--- src/rtl/param_sync_fifo.sv ---
// Single-clock FIFO with occupancy-derived status flags and sticky over/underflow.
// FWFT selects a registered read port or a head-of-queue (fall-through) read port.
module param_sync_fifo #(
   parameter int WIDTH     = 4,
   parameter int DEPTH     = 8,
   parameter int AF_THRESH = DEPTH - 2,
   parameter int AE_THRESH = 2,
   parameter bit FWFT      = 1'b0
) (
   input  logic                   clk,
   input  logic                   rst,
   input  logic                   flush,
   input  logic                   wr_rq,
   input  logic                   rd_rq,
   input  logic [WIDTH-1:0]       wdata,
   output logic [WIDTH-1:0]       rdata,
   output logic                   full,
   output logic                   empty,
   output logic                   almost_full,
   output logic                   almost_empty,
   output logic [$clog2(DEPTH):0] count,
   output logic                   overflow,
   output logic                   underflow
);

   localparam int AW = $clog2(DEPTH);
   localparam int CW = AW + 1;
   localparam logic [CW-1:0] DEPTH_C = CW'(DEPTH);
   localparam logic [CW-1:0] AF_C    = CW'(AF_THRESH);
   localparam logic [CW-1:0] AE_C    = CW'(AE_THRESH);

   generate
      if (WIDTH < 1 || DEPTH < 2 || (DEPTH & (DEPTH - 1)) != 0 ||
          AF_THRESH > DEPTH || AE_THRESH >= DEPTH) begin : g_bad_cfg
         $error("param_sync_fifo: illegal WIDTH/DEPTH/threshold configuration");
      end
   endgenerate

   logic [WIDTH-1:0] mem_q [DEPTH];
   logic [AW-1:0]    wr_ptr_q, wr_ptr_d;
   logic [AW-1:0]    rd_ptr_q, rd_ptr_d;
   logic [CW-1:0]    count_q, count_d;
   logic             ovf_q, ovf_d;
   logic             unf_q, unf_d;
   logic             rd_acc, wr_acc;
   logic             wr_en, rd_en;

   assign full         = (count_q == DEPTH_C);
   assign empty        = (count_q == '0);
   assign almost_full  = (count_q >= AF_C);
   assign almost_empty = (count_q <= AE_C);
   assign count        = count_q;
   assign overflow     = ovf_q;
   assign underflow    = unf_q;

   // A read frees a slot in the same cycle, so a full FIFO still takes a write alongside it.
   assign rd_acc = rd_rq && !empty;
   assign wr_acc = wr_rq && (!full || rd_acc);
   assign wr_en  = wr_acc && !flush;
   assign rd_en  = rd_acc && !flush;

   always_comb begin
      wr_ptr_d = wr_ptr_q;
      rd_ptr_d = rd_ptr_q;
      count_d  = count_q;
      ovf_d    = ovf_q;
      unf_d    = unf_q;
      if (flush) begin
         wr_ptr_d = '0;
         rd_ptr_d = '0;
         count_d  = '0;
         ovf_d    = 1'b0;
         unf_d    = 1'b0;
      end else begin
         if (wr_acc) wr_ptr_d = wr_ptr_q + AW'(1);
         if (rd_acc) rd_ptr_d = rd_ptr_q + AW'(1);
         case ({wr_acc, rd_acc})
            2'b10:   count_d = count_q + CW'(1);
            2'b01:   count_d = count_q - CW'(1);
            default: count_d = count_q;
         endcase
         if (wr_rq && !wr_acc) ovf_d = 1'b1;
         if (rd_rq && empty)   unf_d = 1'b1;
      end
   end

   always_ff @(posedge clk or negedge rst) begin
      if (!rst) begin
         wr_ptr_q <= '0;
         rd_ptr_q <= '0;
         count_q  <= '0;
         ovf_q    <= 1'b0;
         unf_q    <= 1'b0;
      end else begin
         wr_ptr_q <= wr_ptr_d;
         rd_ptr_q <= rd_ptr_d;
         count_q  <= count_d;
         ovf_q    <= ovf_d;
         unf_q    <= unf_d;
      end
   end

   // Storage is deliberately left out of reset; occupancy alone defines validity.
   always_ff @(posedge clk) begin
      if (wr_en) mem_q[wr_ptr_q] <= wdata;
   end

   generate
      if (FWFT) begin : g_fwft
         // Forced to zero while empty so reset shows a clean rdata without resetting memory.
         assign rdata = empty ? '0 : mem_q[rd_ptr_q];
      end else begin : g_std
         logic [WIDTH-1:0] rdata_q;
         always_ff @(posedge clk or negedge rst) begin
            if (!rst)       rdata_q <= '0;
            else if (rd_en) rdata_q <= mem_q[rd_ptr_q];
         end
         assign rdata = rdata_q;
      end
   endgenerate

endmodule

--- config.mk ---
export PLATFORM = ihp-sg13g2
export DESIGN_NAME = param_sync_fifo
export DESIGN_NICKNAME = d
export VERILOG_FILES = /design/src/rtl/param_sync_fifo.sv
export SDC_FILE = /design/constraint.sdc
export NUM_CORES = 1
export LEC_CHECK = 0
export BUFFER_PORTS_ARGS = -buffer_cell sg13g2_buf_2
export CAP_MARGIN = 20
export CORE_UTILIZATION = 45
export CTS_CLUSTER_SIZE = 7
export DETAILED_ROUTE_END_ITERATION = 16
export PLACE_DENSITY = 0.67
export SKIP_LAST_GASP = 1
export SLEW_MARGIN = 20
export SYNTH_ARGS = -nofsm -noshare
export SYNTH_HDL_FRONTEND = slang
export SYNTH_SLANG_ARGS = --single-unit
--- constraint.sdc ---
create_clock -name clk -period 1.1 [get_ports clk]
set_input_delay 0.11 -clock clk [delete_from_list [all_inputs] [get_ports clk]]
set_output_delay 0.11 -clock clk [all_outputs]
set_load 0.03 [all_outputs]
==> results of run 1 <==
[cell type report]
| type | count | area (sq um) | area share, % |
|---|---|---|---|
| tie | 32 | 232.2 | 4.415 |
| inverter | 4 | 21.77 | 0.4139 |
| clock buffer | 15 | 174.2 | 3.311 |
| multi-input combinational | 133 | 1898 | 36.08 |
| sequential | 48 | 2355 | 44.77 |
| timing repair buffer | 57 | 578.8 | 11.00 |
[how the worst max path moves through the flow]
| stage | startpoint | endpoint | slack, ns |
|---|---|---|---|
| after global routing | count[1] | empty | -0.04 |
| final | count[1] | count[0] | 0.04 |
| after detailed placement | count[1] | mem_q[6][0] | -0.04 |
| after floorplan | count[1] | mem_q[0][0] | -0.04 |
| after CTS | count[1] | mem_q[2][2] | 0.0003 |
| after global placement | count[1] | mem_q[6][0] | -0.05 |
[worst max-delay path, stage by stage (launching register included)]
cell and delay, ns:
dfrbpq_2 0.19, buf_1 0.11, nor3_1 0.16, mux2_1 0.20, o21ai_1 0.08, mux2_1 0.20
[metrics by stage]
stage	cells	hold WS (ns)	setup WS [ns]
CTS	283	0.05997	0.0002760
finish	289	0.06295	0.03757
detailed placement	265	0.2732	-0.03592
global placement	265	0.2694	-0.04905
floorplan	229	0.2070	-0.03666
global route	289	0.05014	-0.03729
[logic make-up after synthesis]
logic type	synth area share, %
DFF	53.18
xor gates and xnor gates	1.313
and+or+nand+nor	11.24
AOI/OAI and AO/OA	3.775
buffers and inverters	3.898
muxes	26.43
other	0.1641
[Yosys cell counts, types with 2 or more instances]
cell	count	area share (%)
nor3_1	2	0.41
or4_1	2	0.66
nor2b_1	4	0.82
buf_2	5	1.0
nor2_1	10	1.6
mux4_1	4	3.4
dfrbpq_1	48	53
nand4_1	10	2.5
a21o_1	2	0.57
and2_1	2	0.41
nand3_1	5	1.0
mux2_1	56	23
o21ai_1	7	1.4
nand2_1	4	0.66
inv_1	4	0.49
buf_1	5	0.82
or2_1	2	0.41
a21oi_1	7	1.4
nand2b_1	3	0.62
nor4_1	2	0.49
xor2_1	4	1.3
[sequential cells by signal, summed over array words and instances (netlist names)]
signal     cells
count          4
mem_q         32
overflow       1
rd_ptr_q       3
rdata          4
underflow      1
wr_ptr_q       3
[what timing repair did]
| action | CTS | global route |
|---|---|---|
| gates cloned | 0 | 0 |
| pin swaps | 0 | 1 |
| setup endpoints to repair | 10 | 27 |
| setup buffers | 3 | 6 |
| resized for setup | 0 | 6 |
| hold endpoints to repair | 0 | 0 |
| hold buffers | 0 | 0 |
[layer usage]
metal | share of wire [%] | GRT usage [%] | up-vias
Metal3 | 47 | 9.777 | 14
Metal5 | 0 | 0 | -
Metal2 | 52 | 13.68 | 727
Metal1 | - | - | 910
Metal4 | 0.73 | 0 | 0
[power breakdown]
group | total, mW | internal [mW] | switching, mW
Sequential | 2.81 | 2.70 | 0.104
Combinational | 0.818 | 0.438 | 0.380
Clock | 0.759 | 0.362 | 0.396
Total | 4.38 | 3.50 | 0.880
==> flow_metrics.py, run 1 <==
metrics = {
    "status": {
        "status": "finished clean",
    },
    "sta": {
        "fmax_mhz": 941.2,
        "fin_crit_sh_pct": 96.58,
        "fin_crit_ns": 1.062,
        "fanout_violations": 0,
        "rsz0062_at_grt": "true",
        "fin_setup_tns_ns": 0,
        "tightest_slew_ns": 0.2863,
        "slew_headroom_pct": 88.58,
        "setup_violations": 0,
        "drv_slew": 0,
        "fin_skew_ns": 0.009758,
        "hold_viol_final": 0,
    },
    "drt": {
        "route.metal4.wl_um": 52,
        "route.metal3.wl_mm": 3.317,
        "via_per_inst": 5.713,
        "detail_route.drc_violations": 0,
        "drtIter0Drc": 76,
        "drt-pass1-iter-count": 4,
        "via_count": 1651,
        "detail-route-antenna-nets": 0,
        "drt_wl_total_mm": 7.086,
        "wirelength_metal2_mm": 3.715,
        "drt-wirelength-per-cell_um": 24.52,
    },
    "die": {
        "fp.dieH_um": 134.1,
        "io_pins": 23,
        "tap_cells": 0,
        "die_area_sq_mm": 0.01799,
        "num_rows": 25,
        "die_w_um": 134.1,
        "initial_core_util_pct": 47.55,
        "core-area_sq_mm": 0.009299,
    },
    "logic_synthesis": {
        "yosysWarnings": 1,
        "ys_types": 31,
        "synth_seq_area_share_pct": 53.18,
        "synth-main-ff-cell": "dfrbpq_1",
        "mappedNetlistArea_sq_mm": 0.004422,
        "synth-seq-cells": 48,
        "netlist_instances": 198,
        "syn_area_per_cell_sq_um": 22.33,
    },
    "global_route": {
        "grt_pass1_wl_mm": 11.24,
        "grt_usage_pct": 5.759,
        "antenna_found_initial": 0,
        "grt_pass1_vias": 1769,
        "overflow": 0,
        "grt_start_max_net_pins": 9,
    },
    "worst_setup_path": {
        "crit_type": "reg -> reg",
        "rrSetupSlack_ns": 0.04,
        "reg2reg_to": "count[0]",
        "end_kind": "register",
        "cp.arrival_ns": 1.18,
        "rr_worst_depth": 5,
        "cp-start-kind": "register",
        "crit_path_max_fanout": 6,
        "reg2reg_from": "count[1]",
        "critPathRequiredTime_ns": 1.21,
    },
    "cells_and_area": {
        "fin_util_pct": 56.57,
        "syn_to_final_growth_pct": 18.96,
        "layout_common_cells": "mux2_1 (56), dfrbpq_1 (46), tiehi (32), buf_2 (25), buf_1 (24)",
        "antennaDiodeCount": 0,
        "fin_area_sq_mm": 0.005260,
        "fillerInstances": 505,
        "drive_above_1_share_pct": 18.69,
        "nNetsFinal": 294,
        "final_common_cell": "mux2_1",
    },
    "power_and_ir_drop": {
        "leakage_nw": 278.0,
        "power_density_mw_per_mm2": 833.4,
        "total_power_mw": 4.384,
        "ir_drop_v": 0.005234,
    },
    "placed_design": {
        "placed_area_sq_mm": 0.004937,
        "place_congestion": 0.4516,
        "hpwl_mm": 5.362,
        "io_buffers": 22,
    },
    "clock_network": {
        "cts_tree": "done",
        "cts_sinks": 48,
        "worstSkewPairLatency_ns": 0.24,
        "clockBufferDepth": 2,
        "root_buffer": "buf_4",
        "numCtsBuffers": 9,
        "clkSlewWorstSetupHoldPaths_ns": 0.04,
        "htreeDepth": 3,
    },
    "hold_path": {
        "hp-class": "in -> async",
    },
    "flow_run": {
        "max-cap-violations": 0,
    },
}
Power figures use the tool's default switching activity.
==> run 2, diff against run 1 <==
==> constraint.sdc (replaced) <==
create_clock -name clk -period 1.1 [get_ports clk]
set_input_delay 0 -clock clk [delete_from_list [all_inputs] [get_ports clk]]
set_output_delay 0 -clock clk [all_outputs]
set_load 0.03 [all_outputs]
==> flow_metrics.py, run 2 (synthesis gave the netlist of run 1 again) <==
metrics = {
    "status": {
        "status": "complete, but fails checks",
        "failed_checks": "setup timing",
    },
    "sta": {
        "fanout_violations": 0,
        "hold_ws_ns": 0.02178,
        "fin_skew_ns": 0.003722,
        "fin_setup_tns_ns": -0.2587,
        "slew_headroom_pct": 88.57,
        "fmax_mhz": 892.6,
        "hold_viol_final": 0,
        "setup_violations": 28,
        "fin_crit_ns": 1.120,
        "drv_slew": 0,
        "rsz0062_at_grt": "true",
        "fin_crit_sh_pct": 101.8,
        "setup_ws_ns": -0.02028,
        "tightest_slew_ns": 0.2866,
    },
    "worst_setup_path": {
        "cp.arrival_ns": 1.23,
        "crit_path_max_fanout": 4,
        "crit_type": "reg -> reg",
        "critPathRequiredTime_ns": 1.21,
        "end_kind": "register",
        "rr_worst_depth": 6,
        "reg2reg_to": "mem_q[7][2]",
        "cp-start-kind": "register",
        "reg2reg_from": "count[0]",
        "rrSetupSlack_ns": -0.02,
    },
    "hold_path": {
        "hold_depth": 2,
        "hp-class": "in -> reg",
        "min_to": "mem_q[2][1]",
        "hp-start": "wdata[1]",
    },
    "placed_design": {
        "placed_area_sq_mm": 0.004910,
        "dp_slack_ns": -0.04624,
        "hpwl_mm": 5.305,
        "place_congestion": 0.4515,
        "io_buffers": 22,
    },
    "cells_and_area": {
        "antennaDiodeCount": 0,
        "fin_area_sq_mm": 0.005271,
        "drive_above_1_share_pct": 18.15,
        "syn_to_final_growth_pct": 19.20,
        "nNetsFinal": 297,
        "final_common_cell": "mux2_1",
        "fillerInstances": 490,
        "top_register": "mem_q",
        "largest_reg_flops": 32,
        "layout_common_cells": "mux2_1 (56), dfrbpq_1 (46), tiehi (32), buf_2 (28), buf_1 (27)",
    },
    "die": {
        "initial_core_util_pct": 47.55,
        "die_area_sq_mm": 0.01799,
        "io_pins": 23,
        "core-area_sq_mm": 0.009299,
        "fp.dieH_um": 134.1,
        "die_w_um": 134.1,
        "tap_cells": 0,
        "num_rows": 25,
    },
    "global_route": {
        "overflow": 0,
        "grt_pass1_wl_mm": 11.02,
        "grt_usage_pct": 5.600,
        "grt_start_max_net_pins": 9,
        "antenna_found_initial": 0,
        "grt_pass1_vias": 1791,
    },
    "power_and_ir_drop": {
        "ir_drop_v": 0.005886,
        "leakage_nw": 279.4,
        "total_power_mw": 4.357,
        "power_density_mw_per_mm2": 826.5,
    },
    "drt": {
        "detail_route.drc_violations": 0,
        "drt_wl_total_mm": 6.966,
        "via_count": 1685,
        "drt-pass1-iter-count": 4,
        "via_per_inst": 5.771,
        "drtIter0Drc": 73,
        "detail-route-antenna-nets": 0,
        "drt-wirelength-per-cell_um": 23.86,
    },
    "clock_network": {
        "cts_tree": "done",
        "root_buffer": "buf_4",
        "clkSlewWorstSetupHoldPaths_ns": 0.05,
        "htreeDepth": 3,
        "clockBufferDepth": 2,
        "numCtsBuffers": 9,
        "worstSkewPairLatency_ns": 0.23,
        "cts_sinks": 48,
    },
    "flow_run": {
        "max-cap-violations": 0,
    },
}
[run 2: cell types whose count changed in the layout (fill, tap and decap cells not counted), sizes merged]
cell / change
buf: +1
dlygate4sd3: +2
[run 2: power breakdown]
| group | internal, mW | switching (mW) |
|---|---|---|
| Sequential | 2.70 | 0.104 |
| Clock | 0.362 | 0.378 |
| Combinational | 0.426 | 0.381 |
| Total | 3.49 | 0.863 |
[run 2: critical path: stages (launching register included)]
cell      delay, ns
dfrbpq_1       0.18
or2_2          0.13
or4_1          0.26
buf_1          0.10
nand4_1        0.05
buf_4          0.11
mux2_1         0.16
[run 2: final cells by class]
| type | count | area [sq um] | area share, % |
|---|---|---|---|
| flip-flops and latches | 48 | 2355 | 44.68 |
| multi-input cells | 133 | 1909 | 36.21 |
| tie cells | 32 | 232.2 | 4.406 |
| repair buffers | 60 | 578.8 | 10.98 |
| inverters | 4 | 21.77 | 0.4131 |
| clock buffers | 15 | 174.2 | 3.305 |
[run 2: worst max path at each step]
stage,slack [ns],start,end,depth (start not counted)
2_1_floorplan,-0.04,count[1],mem_q[0][0],6
3_3_place_gp,-0.06,count[1],mem_q[0][0],5
3_5_place_dp,-0.05,count[1],mem_q[0][0],5
4_1_cts,-0.01,count[1],mem_q[0][0],6
5_1_grt,-0.08,count[0],mem_q[6][1],6
6_report,-0.02,count[0],mem_q[7][2],6
[run 2: timing repair]
| action | 4_1_cts | 5_1_grt |
|---|---|---|
| setup buffers | 6 | 6 |
| pin swaps | 3 | 6 |
| endpoints found under the setup margin | 23 | 32 |
| hold endpoints to repair | 3 | 1 |
| gates resized for setup | 0 | 4 |
| hold buffers | 1 | 1 |
[run 2: metrics by stage]
stage | cells | utilization (%)
2_1_floorplan | 229 | -
3_3_place_gp | 264 | 52.80
3_5_place_dp | 264 | 52.80
4_1_cts | 286 | 55.71
5_1_grt | 292 | 56.68
6_report | 292 | 56.68
[run 2: metal layers]
layer	global-route usage (%)	share of wire, %	wire length, um	vias up
Metal1	-	-	-	911
Metal2	13.21	52	3651	750
Metal4	0	1.4	97	0
Metal5	0	0	0	-
Metal3	9.578	46	3218	24
==> run 3, diff against run 2 <==
--- a/config.mk
+++ b/config.mk
@@ -10,7 +10,6 @@
 export CORE_UTILIZATION = 45
 export CTS_CLUSTER_SIZE = 7
 export DETAILED_ROUTE_END_ITERATION = 16
-export PLACE_DENSITY = 0.67
 export SKIP_LAST_GASP = 1
 export SLEW_MARGIN = 20
 export SYNTH_ARGS = -nofsm -noshare
==> constraint.sdc (replaced) <==
create_clock -name clk -period 1.3 [get_ports clk]
set_input_delay 0 -clock clk [delete_from_list [all_inputs] [get_ports clk]]
set_output_delay 0 -clock clk [all_outputs]
set_load 0.03 [all_outputs]
==> flow_metrics.py, run 3 (synthesis gave the netlist of run 1 again) <==
metrics = {
    "status": {
        "status": "finished clean",
    },
    "power_and_ir_drop": {
        "leakage_nw": 292.0,
        "ir_drop_v": 0.003887,
        "power_density_mw_per_mm2": 705.7,
        "total_power_mw": 3.603,
    },
    "cells_and_area": {
        "top_register": "mem_q",
        "layout_common_cells": "mux2_1 (56), dfrbpq_1 (48), tiehi (32), buf_2 (23)",
        "antennaDiodeCount": 0,
        "syn_to_final_growth_pct": 15.47,
        "nNetsFinal": 284,
        "largest_reg_flops": 32,
        "drive_above_1_share_pct": 15.38,
        "final_common_cell": "mux2_1",
        "fin_area_sq_mm": 0.005106,
    },
    "clock_network": {
        "htreeDepth": 3,
        "cts_tree": "done",
        "numCtsBuffers": 9,
        "clockBufferDepth": 2,
        "worstSkewPairLatency_ns": 0.24,
        "root_buffer": "buf_4",
        "cts-resized-gates": 0,
        "cts_sinks": 48,
        "clkSlewWorstSetupHoldPaths_ns": 0.05,
    },
    "worst_setup_path": {
        "end_kind": "register",
        "critPathRequiredTime_ns": 1.42,
        "cp-start-kind": "register",
        "cp.arrival_ns": 1.34,
        "crit_type": "reg -> reg",
        "rr_worst_depth": 6,
        "crit_path_max_fanout": 8,
    },
    "drt": {
        "drt-wirelength-per-cell_um": 25.11,
        "drtIter0Drc": 64,
        "detail_route.drc_violations": 0,
        "detail-route-antenna-nets": 0,
        "drt-pass1-iter-count": 4,
        "via_per_inst": 5.919,
        "drt_wl_total_mm": 6.854,
        "via_count": 1616,
    },
    "sta": {
        "fin_setup_tns_ns": 0,
        "setup_violations": 0,
        "setup_ws_ns": 0.08311,
        "fin_crit_sh_pct": 93.61,
        "slew_headroom_pct": 87.79,
        "rsz0062_at_grt": "false",
        "hold_viol_final": 0,
        "fin_crit_ns": 1.217,
        "fin_skew_ns": 0.005149,
        "drv_slew": 0,
        "fanout_violations": 0,
        "tightest_slew_ns": 0.3063,
        "fmax_mhz": 821.8,
    },
    "placed_design": {
        "hpwl_mm": 5.162,
        "placed_area_sq_mm": 0.004837,
        "place_congestion": 0.4524,
        "dp_slack_ns": -0.04692,
        "io_buffers": 22,
    },
    "die": {
        "core-area_sq_mm": 0.009299,
        "num_rows": 25,
        "fp.dieH_um": 134.1,
        "initial_core_util_pct": 47.55,
        "die_area_sq_mm": 0.01799,
        "io_pins": 23,
        "die_w_um": 134.1,
        "tap_cells": 0,
    },
    "global_route": {
        "grt-busiest-layer": "Metal2",
        "grt_pass1_wl_mm": 11.09,
        "use_metal2_pct": 13.45,
        "overflow": 0,
        "grtUsagemetal4_pct": 0,
        "grt_start_max_net_pins": 9,
        "antenna_found_initial": 0,
        "metal3_usage_pct": 9.896,
        "grt_pass1_vias": 1756,
        "grt_usage_pct": 5.742,
    },
    "hold_path": {
        "hp-class": "in -> reg",
        "hold_depth": 2,
    },
    "flow_run": {
        "max-cap-violations": 0,
    },
}
## run 3: cell types whose count changed in the layout (fill, tap and decap cells not counted)
cell           delta
dlygate4sd3_1     +1
dfrbpq_2          -2
nor3_2            -1
nor3_1            +1
buf_1            -13
buf_4             -3
buf_8             +1
buf_2             -5
dfrbpq_1          +2
nor4_1            +1
nor4_2            -1
## run 3: layer usage
| layer | wire length (um) | part of all wire (%) |
|---|---|---|
| Metal3 | 3206 | 47 |
| Metal5 | 0 | 0 |
| Metal4 | 46 | 0.67 |
| Metal2 | 3600 | 53 |
## run 3: cell type report
cell class | count | area [sq um]
Fill cell | 479 | 4193
Multi-Input combinational cell | 133 | 1891
Timing Repair Buffer | 47 | 479.0
Tie cell | 32 | 232.2
Clock buffer | 9 | 130.6
Sequential cell | 48 | 2351
Inverter | 4 | 21.77
## run 3: through the flow
stage	cells	hold slack [ns]	utilization, %
after global routing	273	0.004571	54.91
after detailed placement	254	0.2049	52.02
after global placement	254	0.2036	52.02
after CTS	270	0.01009	54.50
final	273	0.01524	54.91
after floorplan	229	0.09701	-
## run 3: power by group
| part | total, mW | switching (mW) | internal [mW] |
|---|---|---|---|
| registers | 2.39 | 0.0976 | 2.29 |
| clock network | 0.570 | 0.316 | 0.254 |
| logic | 0.647 | 0.299 | 0.348 |
## run 3: path summary, 6_finish.rpt
check	slack [ns]	from	to
max	0.08	count[1]	mem_q[0][3]
min in group asynchronous	0.33	rst	count[2]
max in group asynchronous	0.67	rst	rdata[3]
max reg2reg	0.08	count[1]	mem_q[0][3]
min reg2reg	0.28	overflow	overflow
min	0.02	wdata[0]	mem_q[7][0]
## run 3: what timing repair did
item,CTS,global route
setup buffers,4,3
pin swaps,2,2
hold buffers,3,0
endpoints found under the hold margin,6,0
cloned,0,0
endpoints found under the setup margin,10,12
## run 3: critical path, cell delays in order (launching register included)
cell      delay, ns
dfrbpq_1       0.21
or2_2          0.17
or4_1          0.27
buf_1          0.12
nand4_1        0.07
buf_4          0.11
mux2_1         0.16
